### src/rtl/uart_rx_ctrl.sv
// rtl/uart_rx_ctrl.sv - UART receiver with oversampled start/data/parity/stop framing and error pulses
module uart_rx_ctrl #(
    parameter int DATA_W     = 8,
    parameter int PRESCALE_W = 6
) (
    input  logic                  CLK,
    input  logic                  RST,
    input  logic                  RX_IN,
    input  logic [PRESCALE_W-1:0] Prescale,
    input  logic                  PAR_EN,
    input  logic                  PAR_TYP,
    input  logic                  STOP2,
    output logic [DATA_W-1:0]     P_DATA,
    output logic                  data_valid,
    output logic                  par_err,
    output logic                  stp_err,
    output logic                  busy
);
    typedef enum logic [2:0] {
        IDLE   = 3'b000,
        START  = 3'b001,
        DATA   = 3'b011,
        PARITY = 3'b010,
        STOP   = 3'b110,
        VALID  = 3'b111
    } state_t;

    state_t                state;
    logic [PRESCALE_W-1:0] cnt;
    logic [PRESCALE_W-1:0] p_q;
    logic [3:0]            bit_idx;
    logic                  stop_idx;
    logic [DATA_W-1:0]     shift_q;
    logic                  par_en_q;
    logic                  par_typ_q;
    logic                  stop2_q;
    logic [2:0]            smp;
    logic                  par_flag;
    logic                  stp_flag;

    logic [PRESCALE_W-1:0] presc_even;
    logic [PRESCALE_W-1:0] presc_eff;
    logic [PRESCALE_W-1:0] half;
    logic [PRESCALE_W-1:0] last_edge;
    logic                  bit_end;
    logic                  bit_val;
    logic                  exp_par;

    // Odd prescales would put the centre sample off-bit; tiny ones leave no room for three samples.
    assign presc_even = Prescale & ~PRESCALE_W'(1);
    assign presc_eff  = (presc_even < PRESCALE_W'(8)) ? PRESCALE_W'(8) : presc_even;
    assign half       = p_q >> 1;
    assign last_edge  = p_q - PRESCALE_W'(1);
    assign bit_end    = (cnt == last_edge);
    assign bit_val    = (smp[0] & smp[1]) | (smp[0] & smp[2]) | (smp[1] & smp[2]);
    assign exp_par    = (^shift_q) ^ par_typ_q;
    assign busy       = (state != IDLE);

    always_ff @(posedge CLK or negedge RST) begin
        if (!RST) begin
            state      <= IDLE;
            cnt        <= '0;
            p_q        <= '0;
            bit_idx    <= '0;
            stop_idx   <= 1'b0;
            shift_q    <= '0;
            par_en_q   <= 1'b0;
            par_typ_q  <= 1'b0;
            stop2_q    <= 1'b0;
            smp        <= '0;
            par_flag   <= 1'b0;
            stp_flag   <= 1'b0;
            P_DATA     <= '0;
            data_valid <= 1'b0;
            par_err    <= 1'b0;
            stp_err    <= 1'b0;
        end else begin
            data_valid <= 1'b0;
            par_err    <= 1'b0;
            stp_err    <= 1'b0;

            if (state != IDLE && state != VALID) begin
                if (cnt == half - PRESCALE_W'(1)) smp[0] <= RX_IN;
                if (cnt == half)                  smp[1] <= RX_IN;
                if (cnt == half + PRESCALE_W'(1)) smp[2] <= RX_IN;
                cnt <= bit_end ? '0 : cnt + PRESCALE_W'(1);
            end

            case (state)
                IDLE, VALID: begin
                    // A start edge right after VALID is taken immediately so back-to-back frames survive.
                    if (!RX_IN) begin
                        state     <= START;
                        cnt       <= '0;
                        p_q       <= presc_eff;
                        par_en_q  <= PAR_EN;
                        par_typ_q <= PAR_TYP;
                        stop2_q   <= STOP2;
                        bit_idx   <= '0;
                        stop_idx  <= 1'b0;
                        par_flag  <= 1'b0;
                        stp_flag  <= 1'b0;
                    end else begin
                        state <= IDLE;
                    end
                end
                START: begin
                    if (bit_end) state <= bit_val ? IDLE : DATA;
                end
                DATA: begin
                    if (bit_end) begin
                        shift_q <= {bit_val, shift_q[DATA_W-1:1]};
                        bit_idx <= bit_idx + 4'd1;
                        if (bit_idx == 4'(DATA_W - 1)) state <= par_en_q ? PARITY : STOP;
                    end
                end
                PARITY: begin
                    if (bit_end) begin
                        par_flag <= (bit_val != exp_par);
                        state    <= STOP;
                    end
                end
                STOP: begin
                    if (bit_end) begin
                        if (stop2_q && !stop_idx) begin
                            stop_idx <= 1'b1;
                            if (!bit_val) stp_flag <= 1'b1;
                        end else if (par_flag || stp_flag || !bit_val) begin
                            par_err <= par_flag;
                            stp_err <= stp_flag | ~bit_val;
                            state   <= IDLE;
                        end else begin
                            P_DATA     <= shift_q;
                            data_valid <= 1'b1;
                            state      <= VALID;
                        end
                    end
                end
                default: state <= IDLE;
            endcase
        end
    end
endmodule

### config.mk
export PLATFORM = asap7
export DESIGN_NAME = uart_rx_ctrl
export DESIGN_NICKNAME = d
export VERILOG_FILES = /design/src/rtl/uart_rx_ctrl.sv
export SDC_FILE = /design/constraint.sdc
export NUM_CORES = 1
export LEC_CHECK = 0
export BUFFER_PORTS_ARGS = -buffer_cell BUFx4_ASAP7_75t_R
export CORE_ASPECT_RATIO = 1.75
export CORE_UTILIZATION = 50
export CORNER = BC
export DETAILED_ROUTE_END_ITERATION = 6
export GPL_TIMING_DRIVEN = 0
export PLACE_DENSITY = 0.71
export SLEW_MARGIN = 40
export SYNTH_ARGS = -nofsm -noshare
export SYNTH_HDL_FRONTEND = slang
export SYNTH_SLANG_ARGS = --single-unit
### constraint.sdc
# times in ps, capacitances in fF
create_clock -name CLK -period 485 [get_ports CLK]
set_input_delay 97 -clock CLK [delete_from_list [all_inputs] [get_ports CLK]]
set_output_delay 97 -clock CLK [all_outputs]
set_load 3 [all_outputs]
==> flow_summary.toml <==
[run_status]
outcome = "finished clean"

[floorplan]
die_width_um = 8.97
die_y_um = 14.2
row_count = 44
die_area_um2 = 127
ioPinCount = 24
core_area_um2 = 82.1
initial_core_util_pct = 51.7

[sta]
fmax_ghz = 3.85
setup_viol = 0
tightestPinTransition_ps = 93.4
post-route-period-util_pct = 53.6
finalWorstSetupSlack_ps = 225
skew_ps = 3.22
slew_headroom_pct = 70.8
min_period_ps = 260
hold_viol_final = 0
rsz0062_at_grt = "false"
fin_tns_setup_ps = 0
slew_viol_final = 0

[clock_network]
postCtsSetupBuffers = 0
insertion_delay_ps = 44
ctsResizeCount = 0
cts-htree-levels = 2
cts.path.max_buffers = 2
cts_inserted_buffers = 5
root_buffer = "BUFx4"
path_clk_slew_ps = 22
cts.sinks = 46
cts_tree = "built"
hold_buffers = 0

[logic_synthesis]
syn_area_um2 = 42.5
synthMostInstantiatedCell = "DFFASRHQNx1"
ys_seq_area_share_pct = 41.1
syn_area_per_cell_um2 = 0.146
ys.flop_type = "DFFASRHQNx1"
ys_async_sr_fraction_pct = 100
synth_area_leaders = "DFFASRHQNx1 41%, XNOR2x2 6.0%, AO21x1 4.1%"
synth.top_cell.area_share_pct = 41.1
yosysWarnings = 1
synthTopCellsByCount = "46 x DFFASRHQNx1, 28 x INVx1, 20 x AO21x1"
synthCells = 290
ys_ff_latch = 46
yosysTopAreaCell = "DFFASRHQNx1"
netlist-cell-type-count = 40

[global_routing]
grt_pass1_wl_mm = 1.24
grt_pass1_vias = 2742
use_m3_pct = 19.3
busiest_layer = "M3"
grt.total_usage_pct = 7.78
grt_max_degree = 47
grt-ovfl-total = 0
use_m4_pct = 1.79
use_m2_pct = 13.9

[placed_design]
gp_congestion = 0.520
io_buffers = 21
dp_hpwl_um = 571
place_ws_ps = 256

[layout]
num-fill-cells = 473
regArea_um2 = 17.4
final_nets = 375
antenna_cells = 0
multi_input_area_um2 = 21.4
layout-drive-gt1-share_pct = 34.1
synthToLayoutAreaGrowth_pct = 17.9

[critical_path]
r2r_setup_slack_ps = 253
r2r-end = "P_DATA[6]$_DFFE_PN0P_"
crit_fanout = 9
r2r_start = "p_q[3]$_DFFE_PN0P_"
crit_path_start_kind = "register"
timing_worst_setup_path_type = "reg2out"
path_cells = "BUFx2, NAND3x1, BUFx4"
end_kind = "output port"
arrival_ps = 163
required_ps = 388
reg2reg_depth = 9
slowest_delay_ps = 42
slowest_stage = "DFFASRHQNx1"

[drt]
ant_nets = 0
drc = 0
drt_iter0_drc = 62
wl_um = 740
routed_via_density = 6.08
vias = 2746
dr.pass1.iters = 3
wl_per_cell_um = 1.64

[worst_hold_path]
hold_depth = 1
hp-class = "reg2reg"
hold_end = "shift_q[0]$_DFFE_PN0P_"
hp-start = "shift_q[0]$_DFFE_PN0P_"

[flow_run]
cap_violations = 0

[power]
max-vdd-ir-drop_mv = 4.21
p_leak_nw = 27.3
p_per_area_nw_per_um2 = 17200
## stage by stage
step	utilization, %	total power, mW	hold slack, ps	instance area, um2	cells
floorplan	-	0.717	44.1	44.4	335
global placement	59.9	0.769	45.8	49.1	444
detailed placement	59.9	0.774	46.2	49.1	444
CTS	61.0	0.865	46.2	50.1	452
global route	61.0	0.892	47.2	50.1	452
finish	61.0	0.863	46.0	50.1	452
## state kept, by name, summed over array words and instances, names as in the netlist
register	flops
P_DATA	8
bit_idx	4
cnt	6
data_valid	1
p_q	5
par_en_q	1
par_err	1
par_flag	1
par_typ_q	1
shift_q	8
smp	3
state	3
stop2_q	1
stop_idx	1
stp_err	1
stp_flag	1
## critical path: cells and delay by family (launching register included)
kind / cells / cell delay (ps)
and+or+nand+nor: 1 / 24
buffers and inverters: 2 / 51
DFF: 1 / 42
## area by class of cell
cell class | instances | area share [%]
clock inverters | 2 | 0.378
flip-flops and latches | 46 | 34.8
multi-input cells | 195 | 42.8
clock buffers | 6 | 1.48
tie cells | 46 | 4.02
well taps | 88 | 5.12
plain buffers | 20 | 4.66
repair buffers | 21 | 4.28
inverters | 28 | 2.45
## routing by layer
metal  wire length (um)  part of all wire [%]
M2                  228                    31
M3                  448                    61
M4                   46                   6.2
M5                   17                   2.3
M6                    0                     0
M7                    0                     0
## power by group
| part | switching, mW | internal (mW) |
|---|---|---|
| clock network | 0.0510 | 0.0418 |
| logic | 0.245 | 0.297 |
| registers | 0.0460 | 0.182 |
## logic make-up after synthesis
logic type | after synthesis | synth area share [%]
and+or+nand+nor | 99 | 22.7
AOI/OAI and AO/OA | 70 | 18.0
buffers and inverters | 48 | 8.38
DFF | 46 | 41.1
xor gates and xnor gates | 25 | 9.51
adders and majority gates | 1 | 0.309
other | 1 | 0.103
## placed cells by master (no fill, tap or decap), types with 3 or more instances in the layout
cell type    synthesis  final
XNOR2x2             16     16
NOR2x1              17     17
AO21x1              20     20
OR4x1                7      7
XOR2x2               7      7
AND2x2              14     14
NOR2x2               3      3
INVx1               28     28
BUFx4                0     26
OR5x1                3      3
BUFx6f               8      8
OAI21x1              5      5
DFFASRHQNx1         46     46
OA211x2             11     11
OR3x1                8      8
TIEHIx1              1     46
NAND2x1             14     14
AND4x1               6      6
OA21x2              14     14
AOI21x1             11     11
BUFx3                4      4
AND3x1              15     15
NOR3x1               3      3
BUFx2                6      6
## worst max-delay path by stage
stage,start,to,slack (ps),cells after the start
2_1_floorplan,p_q[3]$_DFFE_PN0P_,P_DATA[6]$_DFFE_PN0P_,266,9
3_3_place_gp,p_q[4]$_DFFE_PN0P_,P_DATA[6]$_DFFE_PN0P_,257,9
3_5_place_dp,cnt[5]$_DFF_PN0_,P_DATA[6]$_DFFE_PN0P_,256,8
4_1_cts,state[2]$_DFFE_PN0P_,busy,226,3
5_1_grt,state[2]$_DFFE_PN0P_,busy,220,3
6_report,state[2]$_DFFE_PN0P_,busy,225,3
Note: power is estimated with default switching activity, not from simulation.
